[config.mk]
export PLATFORM = asap7
export DESIGN_NAME = exception_sequencer
export DESIGN_NICKNAME = d
export VERILOG_FILES = /design/src/rtl/exception_sequencer.sv
export SDC_FILE = /design/constraint.sdc
export NUM_CORES = 1
export LEC_CHECK = 0
export BUFFER_PORTS_ARGS = -buffer_cell BUFx3_ASAP7_75t_R
export CORE_ASPECT_RATIO = 1.4
export CORE_MARGIN = 1
export CORE_UTILIZATION = 44
export CORNER = BC
export CTS_BUF_LIST = BUFx16f_ASAP7_75t_R
export DETAILED_ROUTE_END_ITERATION = 8
export PLACE_DENSITY = 0.86
export SYNTH_ARGS = -nofsm -noshare
export SYNTH_HDL_FRONTEND = slang
export SYNTH_SLANG_ARGS = --single-unit
[constraint.sdc]
# times in ps, capacitances in fF
create_clock -name clock -period 180 [get_ports clock]
set_clock_uncertainty 10 [all_clocks]
set_input_delay 27 -clock clock [delete_from_list [all_inputs] [get_ports clock]]
set_output_delay 27 -clock clock [all_outputs]
set_load 1 [all_outputs]
[src/rtl/exception_sequencer.sv]
// rtl/exception_sequencer.sv - multi-cycle exception takeover sequencer for the multicycle MIPS datapath
module exception_sequencer #(
    parameter int MEM_WAIT = 2,
    parameter int CNT_W    = 8
) (
    input  logic             clock,
    input  logic             reset,
    input  logic             req_opcode,
    input  logic             req_ovf,
    input  logic [31:0]      mem_data,
    output logic             busy,
    output logic             alu_pc_minus4,
    output logic             epc_write,
    output logic             cause_write,
    output logic             int_cause,
    output logic [1:0]       iou_d,
    output logic             pc_write,
    output logic [31:0]      handler_pc,
    output logic [CNT_W-1:0] exc_count,
    output logic [2:0]       state
);

    typedef enum logic [2:0] {
        IDLE  = 3'd0,
        SAVE  = 3'd1,
        FETCH = 3'd2,
        LOAD  = 3'd3,
        JUMP  = 3'd4
    } seqState_t;

    localparam logic [2:0] WAIT_INIT = 3'(MEM_WAIT - 1);

    seqState_t        stateQ, stateD;
    logic [2:0]       waitQ, waitD;
    logic             causeQ, causeD;
    logic [7:0]       vecQ, vecD;
    logic [CNT_W-1:0] countQ, countD;

    // Only the handler byte matters; the upper read bits are deliberately dropped.
    logic unusedMemBits;
    assign unusedMemBits = ^mem_data[31:8];

    always_ff @(posedge clock) begin
        if (reset) begin
            stateQ <= IDLE;
            waitQ  <= 3'd0;
            causeQ <= 1'b0;
            vecQ   <= 8'd0;
            countQ <= '0;
        end else begin
            stateQ <= stateD;
            waitQ  <= waitD;
            causeQ <= causeD;
            vecQ   <= vecD;
            countQ <= countD;
        end
    end

    always_comb begin
        stateD = stateQ;
        waitD  = waitQ;
        causeD = causeQ;
        vecD   = vecQ;
        countD = countQ;
        case (stateQ)
            IDLE: begin
                // Opcode fault wins when both requests arrive together.
                if (req_opcode || req_ovf) begin
                    stateD = SAVE;
                    causeD = !req_opcode;
                    countD = countQ + CNT_W'(1);
                end
            end
            SAVE: begin
                waitD  = WAIT_INIT;
                stateD = FETCH;
            end
            FETCH: begin
                if (waitQ == 3'd0) begin
                    stateD = LOAD;
                end else begin
                    waitD = waitQ - 3'd1;
                end
            end
            LOAD: begin
                vecD   = mem_data[7:0];
                stateD = JUMP;
            end
            JUMP: begin
                stateD = IDLE;
            end
            default: begin
                stateD = IDLE;
            end
        endcase
    end

    // Every output is a pure decode of registered state, so nothing leaks from the request inputs.
    assign busy          = (stateQ != IDLE);
    assign alu_pc_minus4 = (stateQ == SAVE);
    assign epc_write     = (stateQ == SAVE);
    assign cause_write   = (stateQ == SAVE);
    assign int_cause     = causeQ;
    assign iou_d         = (stateQ == FETCH || stateQ == LOAD) ? 2'b10 : 2'b00;
    assign pc_write      = (stateQ == JUMP);
    assign handler_pc    = {24'd0, vecQ};
    assign exc_count     = countQ;
    assign state         = stateQ;

endmodule

==> summary.md, run 1 <==
The sequential share of the synthesized area was 37.16%. BUFx2_ASAP7_75t_R is the most common cell in the netlist. The via count of the first global-routing pass was 1347; the worst-skew pair later-pin latency was 28 ps.

For the H-tree depth, the log shows 1. The routability-driven placement congestion ratio came out at 0.4899. The overflow left after global routing came out at 0. In the routed layout, each cell is associated on average with a via count of 5.152.

87 I/O pins were placed. In this run the tool buffered the top-level ports with 37 buffer cells. Maximum number of pins on one net before global-route repair: 20. Synthesis-to-finish area growth: 32.96%.

The total number of yosys warnings came out at 1. By area the synthesized netlist is led by DFFHQNx1_ASAP7_75t_R, BUFx2_ASAP7_75t_R, OA211x2_ASAP7_75t_R. Startpoint of the lowest-slack hold path: mem_data[5]. Setup violations remaining at the end of the flow were counted as 0. TritonCTS built the clock tree. The tools report the startpoint of the worst register-to-register path as state[1]. Walking the worst path, the cells encountered are BUFx6f > NAND2x1 > NOR2x1 > BUFx3. After synthesis the netlist holds a flip-flop and latch count of 23. The tools report the post-route setup TNS as 0 ps. The post-route netlist has 42.08% of its cells at a drive strength greater than 1. For this design, the slowest cell found on the critical path is DFFHQNx2_ASAP7_75t_R. The run gives 0 as the count of nets left with antenna violations after detail routing. Along the worst path, the maximum fanout reaches 5.

For the worst flop-to-flop path, the logic depth is 5. The clock tree buffer depth came out at 2. The flow ran to the end, and the final reports show no timing, DRC or antenna violations. For this block, wires on M2 add up to 126 um. After detailed routing, the number of remaining DRC violations is 0. The wire length per cell was 1.320 um. The die is 7.413 um wide. In this run the standard cell core region covers 38.97 sq um. The highest attainable clock frequency came out at 5.709 GHz. The share of the synthesized area in the top cell type works out to 37.16%. The clock transition at the registers of the reported paths is 8 ps. The endpoint arrival time on the critical path is 138 ps, and the max-capacitance violation count is 0. A synthesized cell averages 0.1188 sq um. The mapped cell area is 18.05 sq um. The length of routed M3 wiring is 157 um.

The run gives 0 as the final number of max-transition violations. The total detailed-routing wirelength was 338 um. The tools report the static leakage power as 16.22 nW. Endpoint kind of the worst setup timing path: an output port. The tools report the unique cell type count in the Yosys netlist as 26.

Headroom to the max-slew limit came out at 73.07%. The number of rows in the core area was 27. The first global-routing pass estimated 557 um of wire. The slew at the pin closest to its max-slew limit is 86.17 ps. In this run the power density over the cells is 25100 nW/um^2. The final worst hold slack was 8.721 ps.

Ranked by instance count, the synthesized netlist is headed by BUFx2_ASAP7_75t_R, INVx1_ASAP7_75t_R, DFFHQNx1_ASAP7_75t_R, OA211x2_ASAP7_75t_R, NAND2x1_ASAP7_75t_R. Setup slack on the worst reg-to-reg path comes out at 7 ps. Counting instances, the worst hold path has a depth of 2.

For this block, the initial DRC count from the detailed router was 20. The worst-case IR drop observed on VDD is 14.96 mV. The logs give 28 um for the routed length on M4 and 152 for the synthesized instance count. The proportion of synthesized flip-flops having asynchronous set or reset is 0%. The die covers 71.00 sq um. Detailed routing inserted a total of 1319 vias. The critical path startpoint category was a register.

The tools report the HPWL reported at the end of detailed placement as 265.6 um. The largest single stage delay on the critical path is 51 ps. The clock drives 23 sinks. The run gives 46.32% as the effective utilization at floorplan.

The length of the first detailed-routing pass in iterations was 2. The cell taking the most area after synthesis is DFFHQNx1_ASAP7_75t_R. In this run the worst hold path is classified as in2reg. The final layout contains 239 nets. Setup repair after global routing left no endpoint under its margin. In the synthesized netlist the dominant register cell turns out to be DFFHQNx1_ASAP7_75t_R. The required time of the worst setup path is 143 ps, and the global-route usage over all layers is 5.924%. After layout, the minimum clock period comes to 175.2 ps. Class of the most critical setup path: reg2out. The endpoint of the worst hold-timing path was vecQ[5]. The top routing layer in use is M5. CTS placed an instance of BUFx16f_ASAP7_75t_R at the clock tree root.

The count of fill cells added during filler insertion came out at 221. The height of the die works out to 9.578 um. The worst path uses 97.31% of the clock period.

The reg-to-reg critical path endpoint is exc_count[4]. The logs give 0 for the final hold violation count and 0 for the antenna diode count. Counting the buffers created by CTS gives 3.
## worst max path at each step
| stage | slack, ps | end | from |
|---|---|---|---|
| 2_1_floorplan | 7 | exc_count[7] | exc_count[2] |
| 3_3_place_gp | 4 | exc_count[4] | state[2] |
| 3_5_place_dp | 2 | exc_count[4] | state[2] |
| 4_1_cts | 2 | epc_write | state[2] |
| 5_1_grt | 1 | state[0] | state[0] |
| 6_report | 5 | epc_write | state[2] |
## what timing repair did
action	in CTS	in global routing
endpoints found under the hold margin	2	0
setup endpoints to repair	4	5
hold buffers	1	0
resized for setup	1	3
setup buffers	2	0
## stage by stage
stage | instances | total power, mW | area [sq um] | util [%] | setup WS [ps]
after global placement | 249 | 0.3756 | 22.58 | 57.95 | 3.880
after detailed placement | 249 | 0.3771 | 22.58 | 57.95 | 2.438
after global routing | 256 | 0.6167 | 24.00 | 61.58 | 0.9535
after CTS | 256 | 0.6035 | 23.91 | 61.35 | 2.111
final | 256 | 0.6024 | 24.00 | 61.58 | 4.833
after floorplan | 176 | 0.3388 | 19.10 | - | 6.940
## flip-flops by register name, indices dropped and copies added (netlist names)
register   flops
vecQ           8
exc_count      8
int_cause      1
state          3
waitQ          3
## per-layer routing
| metal | GRT usage, % | vias to the layer above |
|---|---|---|
| M5 | 3.353 | 0 |
| M2 | 11.62 | 664 |
| M3 | 11.71 | 90 |
| M4 | 2.314 | 27 |
| M7 | 0 | - |
| M6 | 0 | 0 |
| M1 | - | 538 |
## layout by cell type (no fill, tap or decap), types with 3 or more instances in the layout
master / instances
NAND2x1_ASAP7_75t_R: 11
AND3x1_ASAP7_75t_R: 7
TIELOx1_ASAP7_75t_R: 25
OA211x2_ASAP7_75t_R: 12
INVx1_ASAP7_75t_R: 24
NOR2x1_ASAP7_75t_R: 4
BUFx3_ASAP7_75t_R: 51
OAI21x1_ASAP7_75t_R: 5
DFFHQNx1_ASAP7_75t_R: 21
AND2x2_ASAP7_75t_R: 3
BUFx16f_ASAP7_75t_R: 3
OR3x1_ASAP7_75t_R: 6
AOI21x1_ASAP7_75t_R: 3
OA21x2_ASAP7_75t_R: 3
BUFx6f_ASAP7_75t_R: 4
## cells by family after synthesis
kind of cell	count (synthesis)	share of synthesized area, %
buffers and inverters	59	21.89
AND/OR/NAND/NOR	42	22.86
AO/OA/AOI/OAI	24	15.11
flip-flops	23	37.16
XOR/XNOR	3	2.746
other	1	0.2423
## worst max-delay path: cells and delay by family (launching register included)
| kind | cells | cell delay [ps] |
|---|---|---|
| simple gates | 2 | 23 |
| flops | 1 | 51 |
| buf+inv | 2 | 35 |
## layout make-up
type	count	area, sq um	area share, %
Inverter	25	1.123	4.678
Clock inverter	1	0.04374	0.1823
Clock buffer	3	0.9623	4.010
Tap cell	54	1.575	6.561
Timing Repair Buffer	56	5.118	21.32
Sequential cell	23	6.736	28.07
Tie cell	25	1.094	4.556
Multi-Input combinational cell	69	7.348	30.62
## power by group
group | switching (mW) | leakage, nW | internal, mW | total [mW]
Sequential | 0.0111 | 3.85 | 0.217 | 0.228
Combinational | 0.0671 | 11.4 | 0.0822 | 0.149
Clock | 0.0715 | 0.995 | 0.154 | 0.225
(Power assumes the default switching activity.)
==> inputs of run 2 (changes only) <==
--- a/config.mk
+++ b/config.mk
@@ -6,7 +6,7 @@
 export NUM_CORES = 1
 export LEC_CHECK = 0
 export BUFFER_PORTS_ARGS = -buffer_cell BUFx3_ASAP7_75t_R
-export CORE_ASPECT_RATIO = 1.4
+export CAP_MARGIN = 20
 export CORE_MARGIN = 1
 export CORE_UTILIZATION = 44
 export CORNER = BC
==> constraint.sdc (replaced) <==
# times in ps, capacitances in fF
create_clock -name clock -period 170 [get_ports clock]
set_clock_uncertainty 10 [all_clocks]
set_input_delay 25.5 -clock clock [delete_from_list [all_inputs] [get_ports clock]]
set_output_delay 25.5 -clock clock [all_outputs]
set_load 1 [all_outputs]
==> run 2 against run 1 <==
Net effect:
- the run now ends with setup timing unresolved
- via count increased by 4.7%
- critical path depth unchanged
- setup slack got worse by 5.0 ps
- core utilization increased by 2.1 points
- die area decreased by 0.53%
- cell count increased by 1.2%
- clock power increased by 5%
- cell area increased by 5.0%
- register-to-register slack got worse by 6 ps
- sequential cell count unchanged
- sequential share of layout area decreased by 1.3 points
==> summary.md, run 2 (synthesized netlist as in run 1, its figures left out) <==
The checks that failed: setup timing. Critical Path, Cell by Cell: BUFx3 > INVx1 > BUFx3 > BUFx3 (was BUFx6f > NAND2x1 > NOR2x1 > BUFx3). The run gives 0 (unchanged) as the count of nets left with antenna violations after detail routing.

The clock tree buffer depth came out at 2 (unchanged). The clock transition at the registers of the reported paths came out at 9 ps (was 8 ps). The number of nets at the end of the flow is 250 (was 239), and the number of buffer cells added on primary ports is 37 (unchanged). The violation count after the first detailed-routing iteration was 11 (was 20); the worst path buffer plus inverter count was 4 (was 2). The logs give 0 (unchanged) for the overflow left after global routing and -0.2037 ps (was 4.833 ps) for the minimum setup slack in the final design. The slowest library cell on the worst path is DFFHQNx2_ASAP7_75t_R (unchanged). Static timing analysis puts the maximum clock frequency at 5.875 GHz. The logs give 0.4866 (was 0.4899) for the routability-driven placement congestion ratio and 23 (unchanged) for the total number of clock tree sinks.

Height of the die: 8.404 um (was 9.578 um). The peak supply drop is 9.750 mV (was 14.96 mV). The logs give 135 ps (was 143 ps) for the required time of the worst setup path and 87 (unchanged) for the top-level I/O count.

Power per unit of standard cell area: 26650 nW/um^2 (was 25100 nW/um^2). The cell that appears most often on the critical path is BUFx3_ASAP7_75t_R. The via count of the first global-routing pass was 1307 (was 1347). The slew at the pin closest to its max-slew limit is 81.40 ps (was 86.17 ps). The critical-path maximum fanout is 6 (was 5), and the share of layout cells above drive strength 1 is 46.48% (was 42.08%). The tools report the worst-skew pair later-pin latency as 28 ps (about the same).

The H-tree depth was 1 (unchanged). Commonest non-fill, non-tap cells in the layout: BUFx3_ASAP7_75t_R, TIELOx1_ASAP7_75t_R, INVx1_ASAP7_75t_R (unchanged). For the core area, the log shows 39.57 sq um (was 38.97 sq um). The run gives 3 (unchanged) as the number of clock buffers inserted by TritonCTS. Kind of path behind the tightest hold check: in2reg (unchanged).

The class of the most critical setup path was reg2out (unchanged). The endpoint kind of the worst setup timing path was an output port (unchanged). The first-pass GRT wire length is 534 um (was 557 um), and the stage delay of the slowest cell on the critical path is 46 ps (was 51 ps). The tools report the endpoint arrival time on the critical path as 135 ps (was 138 ps).

The tools report the post-route setup TNS as -0.2037 ps (was 0 ps). The count of fill cells added during filler insertion came out at 207 (was 221). In the finished design, the share of the clock period the worst path needs comes to 100.1%.

For the worst slack at placement, the log shows 0.4012 ps (was 2.438 ps). For the static leakage power, the log shows 18.11 nW (was 16.22 nW). Setup repair after global routing could not meet its margin everywhere.

The via count is 1381 (was 1319), and the number of rows in the core area is 23 (was 27). The logs give 0 (unchanged) for the max-capacitance violation count and 1 (was 0) for the final-report setup violation count. The global-route usage over all layers is 5.902% (was 5.924%), and the final standard cell utilization of the core is 63.67% (was 61.58%). The final hold violation count is 0 (unchanged). Critical path startpoint category: a register (unchanged). For the DRC violations left, the log shows 0 (unchanged). The dominant delay contributor by cell family on the critical path is buffers and inverters (was flip-flops).

The vias per cell came out at 5.332 (was 5.152). The tools report the final number of max-transition violations as 0 (unchanged). The synthesis-to-finish area growth came out at 39.58% (was 32.96%). The clock period minus worst slack was 170.2 ps.

The wire length per cell was 1.336 um (was 1.320 um); the final worst hold slack was 7.393 ps (was 8.721 ps). Most common cell after layout, fill and taps aside: BUFx3_ASAP7_75t_R (unchanged). The tools report the master cell of the clock root buffer as BUFx16f_ASAP7_75t_R (unchanged). The headroom to the max-slew limit was 74.56% (was 73.07%); the overall die area was 70.63 sq um (was 71.00 sq um).

The antenna diode count is 0 (unchanged). The flow ran to the end, but the final reports show violations. The length of the first detailed-routing pass in iterations was 2 (unchanged).

The die span in x came out at 8.404 um (was 7.413 um). TritonCTS built the clock tree. The total detailed-routing wirelength was 346 um (was 338 um).

The HPWL reported at the end of detailed placement was 265.4 um (was 265.6 um); the maximum number of pins on one net before global-route repair was 20 (unchanged). The effective utilization at floorplan is 45.62% (was 46.32%).
==> run 2: metrics by stage <==
stage / std cells / power [mW] / instance area, sq um
detailed placement: 244 / 0.4043 / 22.61
floorplan: 176 / 0.3587 / 19.10
global placement: 244 / 0.4030 / 22.61
global route: 259 / 0.6877 / 25.19
finish: 259 / 0.6714 / 25.19
CTS: 253 / 0.6515 / 24.33
==> run 2: cell type report <==
cell class,count,area [sq um],share of cell area [%]
clock inverters,1,0.04374,0.1736
inverters,25,1.123,4.456
clock buffers,3,0.9623,3.819
well taps,46,1.341,5.324
repair buffers,67,6.415,25.46
multi-input cells,69,7.465,29.63
tie cells,25,1.094,4.340
flip-flops and latches,23,6.751,26.79
==> run 2: worst register-to-register path, stage by stage (launching register included) <==
cell and delay [ps]:
DFFHQNx2_ASAP7_75t_R 47, BUFx6f_ASAP7_75t_R 16, NAND3x2_ASAP7_75t_R 8, OR4x1_ASAP7_75t_R 30, BUFx6f_ASAP7_75t_R 17, OR3x1_ASAP7_75t_R 23, AOI21x1_ASAP7_75t_R 8
==> run 2: where the power goes <==
group / internal (mW) / switching [mW]
logic: 0.113 / 0.0804
registers: 0.230 / 0.0109
clock network: 0.163 / 0.0739
==> run 2: final timing paths <==
kind / slack (ps) / end / cells after the start / start
max: -0.2 / state[0] / 4 / state[0]
min: 7 / vecQ[3] / 2 / mem_data[3]
max reg2reg: 0.8 / exc_count[4] / 6 / state[2]
min reg2reg: 41 / exc_count[6] / 2 / exc_count[6]
==> run 2: repair_timing <==
action / CTS / global route
endpoints found under the setup margin: 7 / 9
gates resized for setup: 7 / 7
setup buffers: 4 / 5
pin swaps: 1 / 4
endpoints found under the hold margin: 3 / 0
hold buffers: 1 / 0
cloned: 0 / 1
==> run 2: layer usage <==
metal	track usage, %	routed length (um)	part of all wire [%]
M6	0	0	0
M3	10.48	148	43
M5	3.781	27	7.8
M7	0	0	0
M2	12.09	124	36
M4	3.001	46	13
==> inputs of run 3 (changes only) <==
--- a/config.mk
+++ b/config.mk
@@ -8,11 +8,12 @@
 export BUFFER_PORTS_ARGS = -buffer_cell BUFx3_ASAP7_75t_R
 export CAP_MARGIN = 20
 export CORE_MARGIN = 1
-export CORE_UTILIZATION = 44
+export CORE_UTILIZATION = 45
 export CORNER = BC
-export CTS_BUF_LIST = BUFx16f_ASAP7_75t_R
+export CTS_BUF_LIST = BUFx8_ASAP7_75t_R
 export DETAILED_ROUTE_END_ITERATION = 8
-export PLACE_DENSITY = 0.86
+export PLACE_DENSITY = 0.88
+export SKIP_CTS_REPAIR_TIMING = 1
 export SYNTH_ARGS = -nofsm -noshare
 export SYNTH_HDL_FRONTEND = slang
 export SYNTH_SLANG_ARGS = --single-unit
==> run 3 against run 2 <==
Net effect:
- the run still ends with setup timing unresolved
- cell area is 2.7% lower
- total power is 16% lower
- cell count is 0.39% higher
- non-clock buffer count is 1 higher
- sequential power hardly changed
- global-route usage is 0.074 points higher
==> summary.md, run 3 (synthesized netlist as in run 1, its figures left out) <==
The wire length per cell was 1.335 um (was 1.336 um). Setup repair after global routing could not meet its margin everywhere. Final standard cell utilization of the core: 63.04% (was 63.67%). The run gives 534 um (unchanged) as the first-pass GRT wire length.

The master cell of the clock root buffer was BUFx8_ASAP7_75t_R (was BUFx16f_ASAP7_75t_R). The H-tree depth came out at 1 (unchanged). The number of buffer cells added on primary ports was 37 (unchanged); the routability-driven placement congestion ratio was 0.5034 (was 0.4866). The logs give 0 (unchanged) for the antenna diode count and 251 (was 250) for the number of nets at the end of the flow.

The number of rows in the core area is 23 (unchanged). The flow ran to the end, but the final reports show violations. The share of layout cells above drive strength 1 works out to 46.73% (was 46.48%).

Commonest non-fill, non-tap cells in the layout: BUFx3_ASAP7_75t_R, TIELOx1_ASAP7_75t_R, INVx1_ASAP7_75t_R (unchanged). The overall die area is 69.44 sq um (was 70.63 sq um). The total number of clock tree sinks came out at 23 (unchanged). The logs give 7 (was 1) for the final-report setup violation count and 22.50 sq um (was 22.61 sq um) for the cell area reported after detailed placement. The top-level I/O count is 87 (unchanged). The most common cell after layout, fill and taps aside was BUFx3_ASAP7_75t_R (unchanged). The max-capacitance violation count was 0 (unchanged). The logs give 145 ps (was 135 ps) for the endpoint arrival time on the critical path and 0 (unchanged) for the count of nets left with antenna violations after detail routing.

The clock period minus worst slack is 180.4 ps (was 170.2 ps). For the effective utilization at floorplan, the log shows 46.40% (was 45.62%). DRC violations left: 0 (unchanged). The length of the first detailed-routing pass in iterations is 2 (unchanged). Critical path startpoint category: a register (unchanged). The number of clock buffers inserted by TritonCTS came out at 3 (unchanged).

The tools report the endpoint kind of the worst setup timing path as an output port (unchanged). The run gives 0 (unchanged) as the overflow left after global routing. The kind of path behind the tightest hold check is in2reg (unchanged).

The static leakage power is 16.93 nW (was 18.11 nW). The period utilization is 106.1% (was 100.1%). The tools report the final number of max-transition violations as 0 (unchanged).

The peak supply drop is 9.045 mV (was 9.750 mV). The vias per cell is 5.273 (was 5.332), and the height of the die is 8.333 um (was 8.404 um). The HPWL reported at the end of detailed placement was 258.7 um (was 265.4 um). For the highest attainable clock frequency, the log shows 5.543 GHz (was 5.875 GHz). The violation count after the first detailed-routing iteration is 25 (was 11).

Violations in the final reports: setup timing (unchanged). The die span in x came out at 8.333 um (was 8.404 um). TritonCTS built the clock tree. The total detailed-routing wirelength was 347 um (was 346 um). The run gives 2 (unchanged) as the clock tree buffer depth.

The core area is 38.90 sq um (was 39.57 sq um). Class of the most critical setup path: reg2out (unchanged). The slew at the pin closest to its max-slew limit is 83.09 ps (was 81.40 ps). Required time of the worst setup path: 135 ps (about the same).

The worst-skew pair later-pin latency is 35 ps (was 28 ps), and the via count of the first global-routing pass is 1278 (was 1307). The critical-path maximum fanout is 5 (was 6). The final hold violation count came out at 0 (unchanged). The logs give 24.52 sq um (was 25.19 sq um) for the summed area of non-filler cells in the final layout and 211 (was 207) for the count of fill cells added during filler insertion.

The maximum number of pins on one net before global-route repair is 20 (unchanged). The power per unit of standard cell area was 23030 nW/um^2 (was 26650 nW/um^2); the headroom to the max-slew limit was 74.03% (was 74.56%). Global-route usage over all layers: 5.975% (was 5.902%). The minimum setup slack in the final design is -10.42 ps (was -0.2037 ps), and the via count is 1371 (was 1381). The synthesis-to-finish area growth was 35.86% (was 39.58%). The clock transition at the registers of the reported paths was 12 ps (was 9 ps).
[run 3: changes by cell type in the layout (fill, tap and decap cells not counted)]
cell,previous run,this run
BUFx2_ASAP7_75t_R,2,6
BUFx6f_ASAP7_75t_R,10,6
BUFx16f_ASAP7_75t_R,3,0
BUFx8_ASAP7_75t_R,0,3
BUFx3_ASAP7_75t_R,55,56
INVx1_ASAP7_75t_R,24,23
INVx3_ASAP7_75t_R,0,1
NOR2x1_ASAP7_75t_R,3,4
NOR2x2_ASAP7_75t_R,1,0
[run 3: final cells by class]
cell class | count | area, sq um | area share (%)
clock buffer | 3 | 0.5249 | 2.140
clock inverter | 1 | 0.04374 | 0.1784
inverter | 25 | 1.152 | 4.697
multi-input combinational | 69 | 7.407 | 30.20
sequential | 23 | 6.751 | 27.53
tap | 46 | 1.341 | 5.470
tie | 25 | 1.094 | 4.459
timing repair buffer | 68 | 6.211 | 25.33
[run 3: routing by layer]
metal	track usage (%)	share of wire (%)	up-vias	routed length [um]
M7	0	0	-	0
M6	0	0	0	0
M5	2.986	6.6	0	23
M4	3.327	12	34	43
M3	10.71	44	88	152
M2	12.56	37	686	127
M1	-	-	563	-
[run 3: path summary, 6_finish.rpt]
check,slack (ps),depth (start not counted),endpoint,startpoint
max reg2reg,0.9,6,vecQ[1],state[2]
min reg2reg,39,2,exc_count[6],exc_count[6]
min,0.6,2,vecQ[1],mem_data[1]
max,-10,4,pc_write,state[2]
[run 3: worst max-delay path: stages, from the launching register on]
cell	delay, ps
DFFHQNx2_ASAP7_75t_R	52
BUFx3_ASAP7_75t_R	20
INVx3_ASAP7_75t_R	7
AND3x1_ASAP7_75t_R	18
BUFx3_ASAP7_75t_R	13
[run 3: power by group]
part / internal [mW] / switching, mW / total (mW)
clock: 0.0817 / 0.0645 / 0.146
combinational: 0.102 / 0.0765 / 0.178
sequential: 0.229 / 0.0118 / 0.241
[run 3: stage by stage]
step / setup TNS (ps) / power [mW] / hold WS [ps] / worst slack (ps) / instances
6_report: -48.94 / 0.5648 / 0.5550 / -10.42 / 260
4_1_cts: -119.3 / 0.5431 / -9.889 / -24.98 / 246
3_5_place_dp: 0 / 0.4012 / 27.27 / 1.474 / 242
3_3_place_gp: 0 / 0.3998 / 26.53 / 3.832 / 242
5_1_grt: -89.77 / 0.5812 / 0.008805 / -13.68 / 260
2_1_floorplan: 0 / 0.3587 / 10.23 / 0.6453 / 176
